## src/rtl/instruction_sequencer.sv

```systemverilog
// Control sequencer for an 8-bit accumulator machine: fetch/decode/execute FSM, PC and IR.
// Optional build macro SINGLE_STEP_EN adds a Step input that gates each instruction fetch.
module instruction_sequencer (
  input  logic       Clock,
  input  logic       Reset,
  input  logic       Enter,
`ifdef SINGLE_STEP_EN
  input  logic       Step,
`endif
  input  logic [7:0] RAM_output,
  input  logic       Aeq0,
  input  logic       Apos,
  output logic [1:0] Asel,
  output logic       Aload,
  output logic       Sub,
  output logic       MemWr,
  output logic [4:0] RAMAddress,
  output logic [4:0] PC,
  output logic [7:0] IR,
  output logic       Halt
);

  typedef enum logic [2:0] {
    S_FETCH   = 3'd0,
    S_DECODE  = 3'd1,
    S_OPERAND = 3'd2,
    S_EXEC    = 3'd3,
    S_INWAIT  = 3'd4,
    S_INREL   = 3'd5,
    S_HALT    = 3'd6
  } state_t;

  localparam logic [2:0] OP_LOAD  = 3'b000;
  localparam logic [2:0] OP_STORE = 3'b001;
  localparam logic [2:0] OP_ADD   = 3'b010;
  localparam logic [2:0] OP_SUB   = 3'b011;
  localparam logic [2:0] OP_INPUT = 3'b100;
  localparam logic [2:0] OP_JZ    = 3'b101;
  localparam logic [2:0] OP_JPOS  = 3'b110;
  localparam logic [2:0] OP_HALT  = 3'b111;

  localparam logic [1:0] ASEL_ALU = 2'b00;
  localparam logic [1:0] ASEL_IN  = 2'b01;
  localparam logic [1:0] ASEL_RAM = 2'b10;

  // Memory-operand instructions need an extra address-setup cycle before EXEC.
  function automatic state_t dispatch_state(input logic [2:0] op);
    case (op)
      OP_LOAD, OP_ADD, OP_SUB:   dispatch_state = S_OPERAND;
      OP_STORE, OP_JZ, OP_JPOS:  dispatch_state = S_EXEC;
      OP_INPUT:                  dispatch_state = S_INWAIT;
      OP_HALT:                   dispatch_state = S_HALT;
      default:                   dispatch_state = S_HALT;
    endcase
  endfunction

  function automatic logic jump_taken(input logic [2:0] op, input logic zero_flag,
                                      input logic pos_flag);
    case (op)
      OP_JZ:   jump_taken = zero_flag;
      OP_JPOS: jump_taken = pos_flag;
      default: jump_taken = 1'b0;
    endcase
  endfunction

  state_t     state_r;
  state_t     state_s;
  logic [4:0] pc_r;
  logic [4:0] pc_s;
  logic [7:0] ir_r;
  logic [7:0] ir_s;
  logic [2:0] op_s;

  assign op_s = ir_r[7:5];
  assign PC   = pc_r;
  assign IR   = ir_r;

  // State, program counter and instruction register; reset aborts any instruction in flight.
  always_ff @(posedge Clock or negedge Reset) begin
    if (!Reset) begin
      state_r <= S_FETCH;
      pc_r    <= 5'd0;
      ir_r    <= 8'd0;
    end else begin
      state_r <= state_s;
      pc_r    <= pc_s;
      ir_r    <= ir_s;
    end
  end

  // Next-state, PC and IR update logic.
  always_comb begin
    state_s = state_r;
    pc_s    = pc_r;
    ir_s    = ir_r;
    case (state_r)
      S_FETCH: begin
`ifdef SINGLE_STEP_EN
        if (Step) begin
          state_s = S_DECODE;
        end else begin
          state_s = S_FETCH;
        end
`else
        state_s = S_DECODE;
`endif
      end
      S_DECODE: begin
        ir_s    = RAM_output;
        pc_s    = pc_r + 5'd1;
        state_s = dispatch_state(RAM_output[7:5]);
      end
      S_OPERAND: begin
        state_s = S_EXEC;
      end
      S_EXEC: begin
        state_s = S_FETCH;
        // A taken jump replaces the increment already applied in DECODE.
        if (jump_taken(op_s, Aeq0, Apos)) begin
          pc_s = ir_r[4:0];
        end else begin
          pc_s = pc_r;
        end
      end
      S_INWAIT: begin
        if (Enter) begin
          state_s = S_INREL;
        end else begin
          state_s = S_INWAIT;
        end
      end
      S_INREL: begin
        if (!Enter) begin
          state_s = S_FETCH;
        end else begin
          state_s = S_INREL;
        end
      end
      S_HALT: begin
        state_s = S_HALT;
      end
      default: begin
        state_s = S_FETCH;
      end
    endcase
  end

  // Datapath controls decoded from state and IR; load and write strobes are mutually exclusive.
  always_comb begin
    Aload      = 1'b0;
    MemWr      = 1'b0;
    Sub        = 1'b0;
    Asel       = ASEL_ALU;
    RAMAddress = pc_r;
    Halt       = 1'b0;
    case (state_r)
      S_OPERAND: begin
        RAMAddress = ir_r[4:0];
      end
      S_EXEC: begin
        RAMAddress = ir_r[4:0];
        case (op_s)
          OP_LOAD: begin
            Aload = 1'b1;
            Asel  = ASEL_RAM;
          end
          OP_ADD: begin
            Aload = 1'b1;
            Asel  = ASEL_ALU;
          end
          OP_SUB: begin
            Aload = 1'b1;
            Asel  = ASEL_ALU;
            Sub   = 1'b1;
          end
          OP_STORE: begin
            MemWr = 1'b1;
          end
          default: begin
            Aload = 1'b0;
            MemWr = 1'b0;
          end
        endcase
      end
      S_INWAIT: begin
        // Only the cycle that leaves INWAIT loads; INREL absorbs a held Enter.
        if (Enter) begin
          Aload = 1'b1;
          Asel  = ASEL_IN;
        end else begin
          Aload = 1'b0;
          Asel  = ASEL_ALU;
        end
      end
      S_HALT: begin
        Halt = 1'b1;
      end
      default: begin
        Halt = 1'b0;
      end
    endcase
  end

endmodule
```

## config.mk

```make
export PLATFORM = ihp-sg13g2
export DESIGN_NAME = instruction_sequencer
export DESIGN_NICKNAME = d
export VERILOG_FILES = /design/src/rtl/instruction_sequencer.sv
export SDC_FILE = /design/constraint.sdc
export NUM_CORES = 1
export LEC_CHECK = 0
export ABC_AREA = 1
export BUFFER_PORTS_ARGS = -buffer_cell sg13g2_buf_2
export CAP_MARGIN = 20
export CORE_AREA = 25 25 88 91
export CTS_CLUSTER_DIAMETER = 100
export DETAILED_ROUTE_END_ITERATION = 6
export DIE_AREA = 0 0 113 116
export GPL_ROUTABILITY_DRIVEN = 0
export PLACE_DENSITY = 0.7
export SLEW_MARGIN = 20
export SYNTH_ARGS = -nofsm -noshare
export SYNTH_HDL_FRONTEND = slang
export SYNTH_SLANG_ARGS = --single-unit
```

## constraint.sdc

```tcl
create_clock -name Clock -period 2.7 [get_ports Clock]
set_input_delay 0.27 -clock Clock [delete_from_list [all_inputs] [get_ports Clock]]
set_output_delay 0.27 -clock Clock [all_outputs]
set_load 0.01 [all_outputs]
```

==> results of run 1 <==
==> flip-flops by register name (all words and copies together) (netlist names) <==
| register | cells |
|---|---|
| IR | 8 |
| PC | 5 |
| state_r | 3 |
==> cell families after synthesis <==
logic type             count (synthesis)  synth area share (%)
AO/OA/AOI/OAI                         22                  12.5
XOR/XNOR                               1                 0.878
buffers and inverters                 16                  6.15
flip-flops                            16                  47.4
multiplexers                           4                  4.50
AND/OR/NAND/NOR                       56                  28.5
==> synthesized netlist by cell type <==
cell,count,area share (%)
a21o_1,2,1.5
a21oi_1,4,2.2
buf_2,1,0.55
dfrbpq_1,16,47
inv_1,13,4.3
inv_4,2,1.3
mux2_1,3,3.3
mux2_2,1,1.2
nand2_1,24,11
nand2_2,3,2.0
nand2b_1,2,1.1
nand3_1,9,4.9
nand3b_1,1,0.77
nor2_1,9,4.0
nor2_2,1,0.66
nor2b_1,1,0.55
nor3_1,2,1.1
nor3_2,1,0.99
nor4_1,3,2.0
o21ai_1,16,8.8
xnor2_1,1,0.88
==> through the flow <==
step                total power [mW]  worst slack, ps  instances
detailed placement              1.04             1460        155
finish                          1.12             1340        160
global placement                1.03             1510        155
global route                    1.20             1250        160
floorplan                      0.831             1670        115
CTS                             1.13             1340        160
==> power breakdown <==
group / switching (mW) / total, mW / internal [mW]
Clock: 0.0518 / 0.0885 / 0.0365
Combinational: 0.265 / 0.471 / 0.206
Sequential: 0.0787 / 0.557 / 0.479
==> worst min path at each step <==
stage	from	endpoint	cells after the start
4_1_cts	Reset	state_r[1]	1
3_3_place_gp	IR[2]	IR[2]	1
2_1_floorplan	IR[0]	IR[0]	2
5_1_grt	Reset	state_r[1]	1
6_report	Reset	state_r[1]	1
3_5_place_dp	IR[2]	IR[2]	1
==> cell type report <==
type | count | area [sq um] | share of cell area, %
multi-input combinational | 83 | 767 | 37.4
inverter | 15 | 92.5 | 4.51
timing repair buffer | 41 | 363 | 17.7
sequential | 16 | 784 | 38.2
clock buffer | 5 | 45.4 | 2.21
==> layer usage <==
| layer | up-vias | wire length (um) | track usage, % |
|---|---|---|---|
| Metal5 | - | 0 | 0 |
| Metal4 | 0 | 51 | 0 |
| Metal3 | 11 | 2010 | 7.36 |
| Metal2 | 419 | 1940 | 10.5 |
| Metal1 | 482 | - | - |
==> placed cells by master, fill, tap and decap left out <==
master and count:
a21o_1 2, a21oi_1 4, buf_1 5, buf_2 41, dfrbpq_1 16, inv_1 13, inv_4 2, mux2_1 3
mux2_2 1, nand2_1 24, nand2_2 3, nand2b_1 2, nand3_1 9, nand3b_1 1, nor2_1 9, nor2_2 1
nor2b_1 1, nor3_1 2, nor3_2 1, nor4_1 3, o21ai_1 16, xnor2_1 1
==> worst max-delay path: stages, from the launching register on <==
cell and delay, ps:
dfrbpq_1 250, nor2_2 150, nand2_2 100, buf_1 160, inv_4 60, a21o_1 100
buf_2 80
==> run metrics, run 1 <==
outcome=finished clean; DR DRC count=0; per-cell routed wire length=25.0 um; Worst IR Drop VDD=7.06 mV; routed vias/inst=5.70; Site Rows=17; CP startpoint kind=flip-flop; global-route wire length before repair=6150 um; clk root buf=buf_2; final worst-path cycle share=50.4%; CTS Buffer Depth=2; Mapped Cells=115; worst r2r src=state_r[0]; CTS tree=built; die width=113 um; tap cells=0; Worst Path Max Fanout=6; Initial Utilization=41.2%; # resized after CTS=0; YS warnings=1; post-route ant nets=0; Layout Skew=8.09 ps; power density over the cells=544 nW/um^2; end of the critical path=Aload; H-tree depth=2; DP Wirelength=3340 um; Cell Area, Placed=2010 sq um; final wirelength=4000 um; worst-margin pin slew=227 ps; Clock transition at path regs=50 ps; largest net degree at the start of global routing=9; CP startpoint=state_r[2]; Detailed Routing Iterations Pass 1=4; Area growth syn-to-layout=24.1%; Pins Over Slew Limit=0; Max Cap Viol=0; Final setup viols=0; Worst R2R Path Depth=7; Setup CP Type=reg2out; fillcell total=248; Clock Sinks=16; WHS=247 ps; synth unique cells=21; final hold viol count=0; nets@finish=175; max_slew headroom=90.9%; RSZ-0062 raised after global routing=no; Diodes inserted=0; Post-CTS Hold Fix Bufs=0; initial DRC count=101; synthesized net count=128; Worst-Skew Late Latency=190 ps; synthesized flop and latch total=16; Synth Cell Area=1650 sq um; Setup Fix Bufs, Post-CTS=0; syn_area_per_cell=14.4 sq um; initial antenna violation count=0; Die Y=116 um; CP Data Required Time=2430 ps; core area=4010 sq um; max-fanout violation count=0; IO buf count=36; Num CTS Buffers=5; post-synthesis sequential area ratio=47.4%; R2R Setup Slk=1420 ps; # IOs=37; Vias=912; leakage power=130 nW; Final Core Density=51.2%; Max Freq=735 MHz; final instance area=2050 sq um; final setup TNS=0 ps; gr ovfl total=0; GRT Util Overall=4.41%; reg2reg end=state_r[0]; die area=13100 sq um; vias in the first global route=953; share of post-route cells with drive strength above 1=30.6%; Data arrival, critical path=1090 ps; Tightest Hold Check Type=in2async; Tmin final=1360 ps; Worst Setup End Kind=primary output
Note: power is estimated with default switching activity, not from simulation.
==> run 2: changes to the inputs <==
==> constraint.sdc (replaced) <==
create_clock -name Clock -period 1.4 [get_ports Clock]
set_input_delay 0.14 -clock Clock [delete_from_list [all_inputs] [get_ports Clock]]
set_output_delay 0.14 -clock Clock [all_outputs]
set_load 0.01 [all_outputs]
==> run 2 against run 1 <==
  * Routed wire length fell by 3.3%
  * Register-to-register slack worse by 1200 ps
  * Sequential power up 92%
  * Sequential share of layout area unchanged
  * Clock power rose by 90%
  * Hold slack got worse by 130 ps
  * Power increased by 92%
  * Largest power group unchanged
==> run metrics, run 2 (synthesis gave the netlist of run 1 again) <==
clk root buf=buf_2; final instance area=2050 sq um (unchanged); Max Cap Viol=0 (unchanged); per-cell routed wire length=24.2 um (-3.3%); power density over the cells=1050 nW/um^2 (+92%); CTS Buffer Depth=2 (unchanged); post-route ant nets=0 (unchanged); final hold viol count=0 (unchanged); # IOs=37 (unchanged); Num CTS Buffers=5 (unchanged); FF+latch area=784 sq um (unchanged); Site Rows=17 (unchanged); Worst Path Max Fanout=8 (+2); Net Sw Frac=35.1% (-0.28 points); CTS tree=built; largest net degree at the start of global routing=9 (unchanged); fin worst setup slack=186 ps (-1150 ps); P_sw=0.753 mW (+91%); Worst-Skew Late Latency=190 ps (about the same); Data arrival, critical path=1070 ps (-20 ps); Cell Area, Placed=2010 sq um (unchanged); Clock transition at path regs=50 ps (about the same); logic gate share of total power=42.2% (about the same); vias in the first global route=925 (-2.9%); internal power=1.39 mW (+93%); Die Y=116 um (unchanged); max-fanout violation count=0 (unchanged); Post-CTS Hold Fix Bufs=0 (unchanged); Placement Setup Slack=271 ps (-1180 ps); Final setup viols=0 (unchanged); GRT Util Overall=4.23% (-0.17 points); worst r2r src=state_r[0]; final worst-path cycle share=86.7%; DR DRC count=0 (unchanged); die width=113 um (unchanged); tap cells=0 (unchanged); initial antenna violation count=0 (unchanged); CP Data Required Time=1260 ps (-1170 ps); Clock Sinks=16 (unchanged); final wirelength=3870 um (-3.3%); H-tree depth=2 (unchanged); area of the multi-input gates=767 sq um (unchanged); IO buf count=36 (unchanged); RSZ-0062 raised after global routing=no; routed vias/inst=5.63 (-1.3%); global-route wire length before repair=5890 um (-4.2%); leakage power=129 nW (-0.61%); Tmin final=1210 ps; Initial Utilization=41.2% (unchanged); gr ovfl total=0 (unchanged); initial DRC count=71 (-30%); commonest non-fill, non-tap cells in the layout=41 x buf_2, 24 x nand2_1, 16 x dfrbpq_1, 16 x o21ai_1, 13 x inv_1; DR WL Metal4=82 um (+61%); DP Wirelength=3270 um (-2.3%); part of the power in registers=50.0% (about the same); Final Power=2.15 mW (+92%); Worst Setup End Kind=primary output; die area=13100 sq um (unchanged); max FFs per register=8 (unchanged); share of post-route cells with drive strength above 1=30.6% (unchanged); nets@finish=175 (unchanged); Detailed Routing Iterations Pass 1=4 (unchanged); reg2reg end=IR[2]; Pins Over Slew Limit=0 (unchanged); Diodes inserted=0 (unchanged); Tightest Hold Check Type=in2async; Area growth syn-to-layout=24.1% (unchanged); Worst R2R Path Depth=4 (-3); clock share of power=7.8% (about the same); fillcell total=253 (+2.0%); worst-margin pin slew=252 ps (+25.2 ps); outcome=finished clean; Worst IR Drop VDD=7.07 mV (+0.16%); final setup TNS=0 ps (unchanged); Vias=900 (-1.3%); # resized after CTS=0 (unchanged); Setup Fix Bufs, Post-CTS=0 (unchanged); core area=4010 sq um (unchanged); max_slew headroom=89.9% (-1.0 points); Setup CP Type=reg2out; R2R Setup Slk=270 ps (-1150 ps); DRT Metal2 WL=1840 um (-5.1%); commonest non-fill, non-tap cell in the layout=buf_2; Max Freq=824 MHz; Layout Skew=4.31 ps (-3.77 ps); DR WL Metal3=1950 um (-3.3%); CP startpoint kind=flip-flop
-- run 2: how the worst max path moves through the flow --
stage | start | end | slack, ps | cells after the start
4_1_cts | state_r[1] | Aload | 170 | 7
5_1_grt | state_r[1] | Aload | 80 | 7
2_1_floorplan | state_r[1] | Asel[1] | 500 | 4
3_3_place_gp | state_r[0] | IR[2] | 300 | 4
3_5_place_dp | state_r[0] | IR[2] | 270 | 4
6_report | state_r[1] | Aload | 190 | 7
-- run 2: area by class of cell --
type,instances,share of cell area [%]
Timing Repair Buffer,41,17.7
Clock buffer,5,2.21
Multi-Input combinational cell,83,37.4
Inverter,15,4.51
Sequential cell,16,38.2
-- run 2: stage by stage --
stage / hold slack (ps) / std cells / util (%)
6_report: 117 / 160 / 51.2
5_1_grt: 98.0 / 160 / 51.2
4_1_cts: 115 / 160 / 51.2
3_5_place_dp: 315 / 155 / 50.0
3_3_place_gp: 308 / 155 / 50.0
2_1_floorplan: 237 / 115 / -
-- run 2: layer usage --
layer / global-route usage [%] / part of all wire (%) / vias to the layer above
Metal1: - / - / 485
Metal2: 9.88 / 48 / 391
Metal3: 7.28 / 50 / 24
Metal4: 0 / 2.1 / 0
Metal5: 0 / 0 / -
-- run 2: worst max-delay path, cell delays in order, from the launching register on --
cell and delay, ps:
dfrbpq_1 240, inv_4 50, nor2_2 100, nand2_2 140, buf_1 130, inv_4 40, a21o_1 100, buf_2 80
-- run 2: power by group through the flow --
stage | registers, mW | logic (mW) | clock network (mW)
after floorplan | 1.08 | 0.522 | 0
after global placement | 1.08 | 0.911 | 0
after detailed placement | 1.08 | 0.925 | 0
after CTS | 1.08 | 0.928 | 0.173
after global routing | 1.10 | 1.02 | 0.196
final | 1.07 | 0.905 | 0.168
==> run 3: changes to the inputs <==
--- a/config.mk
+++ b/config.mk
@@ -13,7 +13,7 @@
 export DETAILED_ROUTE_END_ITERATION = 6
 export DIE_AREA = 0 0 113 116
 export GPL_ROUTABILITY_DRIVEN = 0
-export PLACE_DENSITY = 0.7
+export PLACE_DENSITY = 0.82
 export SLEW_MARGIN = 20
 export SYNTH_ARGS = -nofsm -noshare
 export SYNTH_HDL_FRONTEND = slang
==> run 3 against run 2 <==
  * Clock skew shrank 0.74 ps
  * Sequential share of layout area is essentially flat
  * Routed wire length grew 1.9%
  * Critical endpoint unchanged
  * Largest power group unchanged
  * Highest routed layer unchanged
==> run metrics, run 3 (synthesis gave the netlist of run 1 again) <==
outcome=finished clean; commonest non-fill, non-tap cell in the layout=buf_2; Setup CP Type=reg2out; worst r2r src=state_r[0]; IO buf count=36 (unchanged); die area=13100 sq um (unchanged); CP startpoint kind=flip-flop; initial DRC count=69 (-2.8%); Num CTS Buffers=5 (unchanged); post-route ant nets=0 (unchanged); leakage power=127 nW (-1.8%); nets@finish=175 (unchanged); CP startpoint=state_r[1]; gr ovfl total=0 (unchanged); routed vias/inst=5.74 (+2.0%); core area=4010 sq um (unchanged); fillcell total=263 (+4.0%); largest net degree at the start of global routing=9 (unchanged); clk root buf=buf_2; DR DRC count=0 (unchanged); Pins Over Slew Limit=0 (unchanged); # resized after CTS=0 (unchanged); final hold viol count=0 (unchanged); share of post-route cells with drive strength above 1=31.3% (+0.62 points); H-tree depth=2 (unchanged); placed insts=155 (unchanged); final wirelength=3950 um (+1.9%); Setup Fix Bufs, Post-CTS=0 (unchanged); CP Data Required Time=1260 ps (about the same); Post-Layout Cell Count=160 (unchanged); CP cell instances=inv_4 -> nor2_2 -> nand2_2 -> buf_1 -> inv_4 -> a21o_1 -> buf_2; Initial Utilization=41.2% (unchanged); final setup TNS=0 ps (unchanged); Clock transition at path regs=50 ps (about the same); Data arrival, critical path=1070 ps (about the same); max FFs per register=8 (unchanged); max_slew headroom=89.7% (-0.24 points); Cell Area, Placed=2010 sq um (about the same); RSZ-0062 raised after global routing=no; Clock Sinks=16 (unchanged); Max Freq=824 MHz (about the same); global-route wire length before repair=6080 um (+3.3%); worst-margin pin slew=258 ps (+6.05 ps); tap cells=0 (unchanged); initial antenna violation count=0 (unchanged); power density over the cells=1050 nW/um^2 (+0.28%); GRT Util Overall=4.40% (+0.16 points); Diodes inserted=0 (unchanged); Final setup viols=0 (unchanged); Worst-Skew Late Latency=190 ps (about the same); Detailed Routing Iterations Pass 1=4 (unchanged); final worst-path cycle share=86.7% (about the same); per-cell routed wire length=24.7 um (+1.9%); Site Rows=17 (unchanged); Critical Path Max Stage Delay=240 ps (about the same); Worst Path Max Fanout=8 (unchanged); vias in the first global route=893 (-3.5%); Layout Skew=3.58 ps (-0.736 ps); Worst IR Drop VDD=7.96 mV (+13%); Vias=918 (+2.0%); max-fanout violation count=0 (unchanged); Tmin final=1210 ps (-0.680 ps); Max Cap Viol=0 (unchanged); Post-CTS Hold Fix Bufs=0 (unchanged); DP Wirelength=3210 um (-1.7%); Area growth syn-to-layout=24.3% (about the same); commonest non-fill, non-tap cells in the layout=42 x buf_2, 24 x nand2_1, 16 x dfrbpq_1, 16 x o21ai_1, 13 x inv_1; # IOs=37 (unchanged); final instance area=2050 sq um (about the same); die width=113 um (unchanged); CTS tree=built; most frequent CP cell=inv_4; CP max stage cell=dfrbpq_1; Worst Setup End Kind=primary output; Tightest Hold Check Type=in2async; CTS Buffer Depth=2 (unchanged); Die Y=116 um (unchanged)
-- run 3: changes by cell type in the layout (fill, tap and decap cells not counted) --
cell | before | now
buf_1 | 5 | 4
buf_2 | 41 | 42
-- run 3: final timing paths --
| kind | cells past startpoint | endpoint | slack, ps |
|---|---|---|---|
| max | 7 | Aload | 190 |
| max in group asynchronous | 2 | IR[2] | 970 |
| min reg2reg | 1 | IR[2] | 340 |
| max reg2reg | 6 | PC[3] | 310 |
| min | 1 | state_r[1] | 120 |
| min in group Clock | 3 | IR[0] | 120 |
-- run 3: cell type report --
cell class,instances,area [sq um],area share (%)
Multi-Input combinational cell,83,767,37.4
Clock buffer,5,45.4,2.21
Timing Repair Buffer,41,365,17.8
Inverter,15,92.5,4.51
Sequential cell,16,784,38.2
-- run 3: power by group --
part	internal, mW	switching (mW)	total [mW]
registers	0.923	0.149	1.07
logic	0.401	0.509	0.910
clock network	0.0705	0.0994	0.170
total	1.40	0.758	2.15
-- run 3: layer usage --
layer   wire length [um]  vias to the layer above  global-route usage (%)
Metal3              1650                       31                    6.83
Metal4               179                        0                       0
Metal2              2110                      403                    11.2
Metal5                 0                        -                       0
Metal1                 -                      484                       -
-- run 3: worst max-delay path, delay by kind of cell, from the launching register on --
family          cells  cell delay [ps]
simple gates        2              250
compound gates      1              100
flops               1              240
buf+inv             4              310
-- run 3: stage by stage --
| stage | setup WS (ps) | hold WS [ps] | power (mW) | utilization [%] |
|---|---|---|---|---|
| after floorplan | 501 | 237 | 1.60 | - |
| after global placement | 401 | 305 | 1.98 | 50.1 |
| after detailed placement | 356 | 314 | 2.00 | 50.1 |
| after CTS | 166 | 109 | 2.18 | 51.2 |
| after global routing | 73.5 | 97.0 | 2.33 | 51.2 |
| final | 187 | 118 | 2.15 | 51.2 |
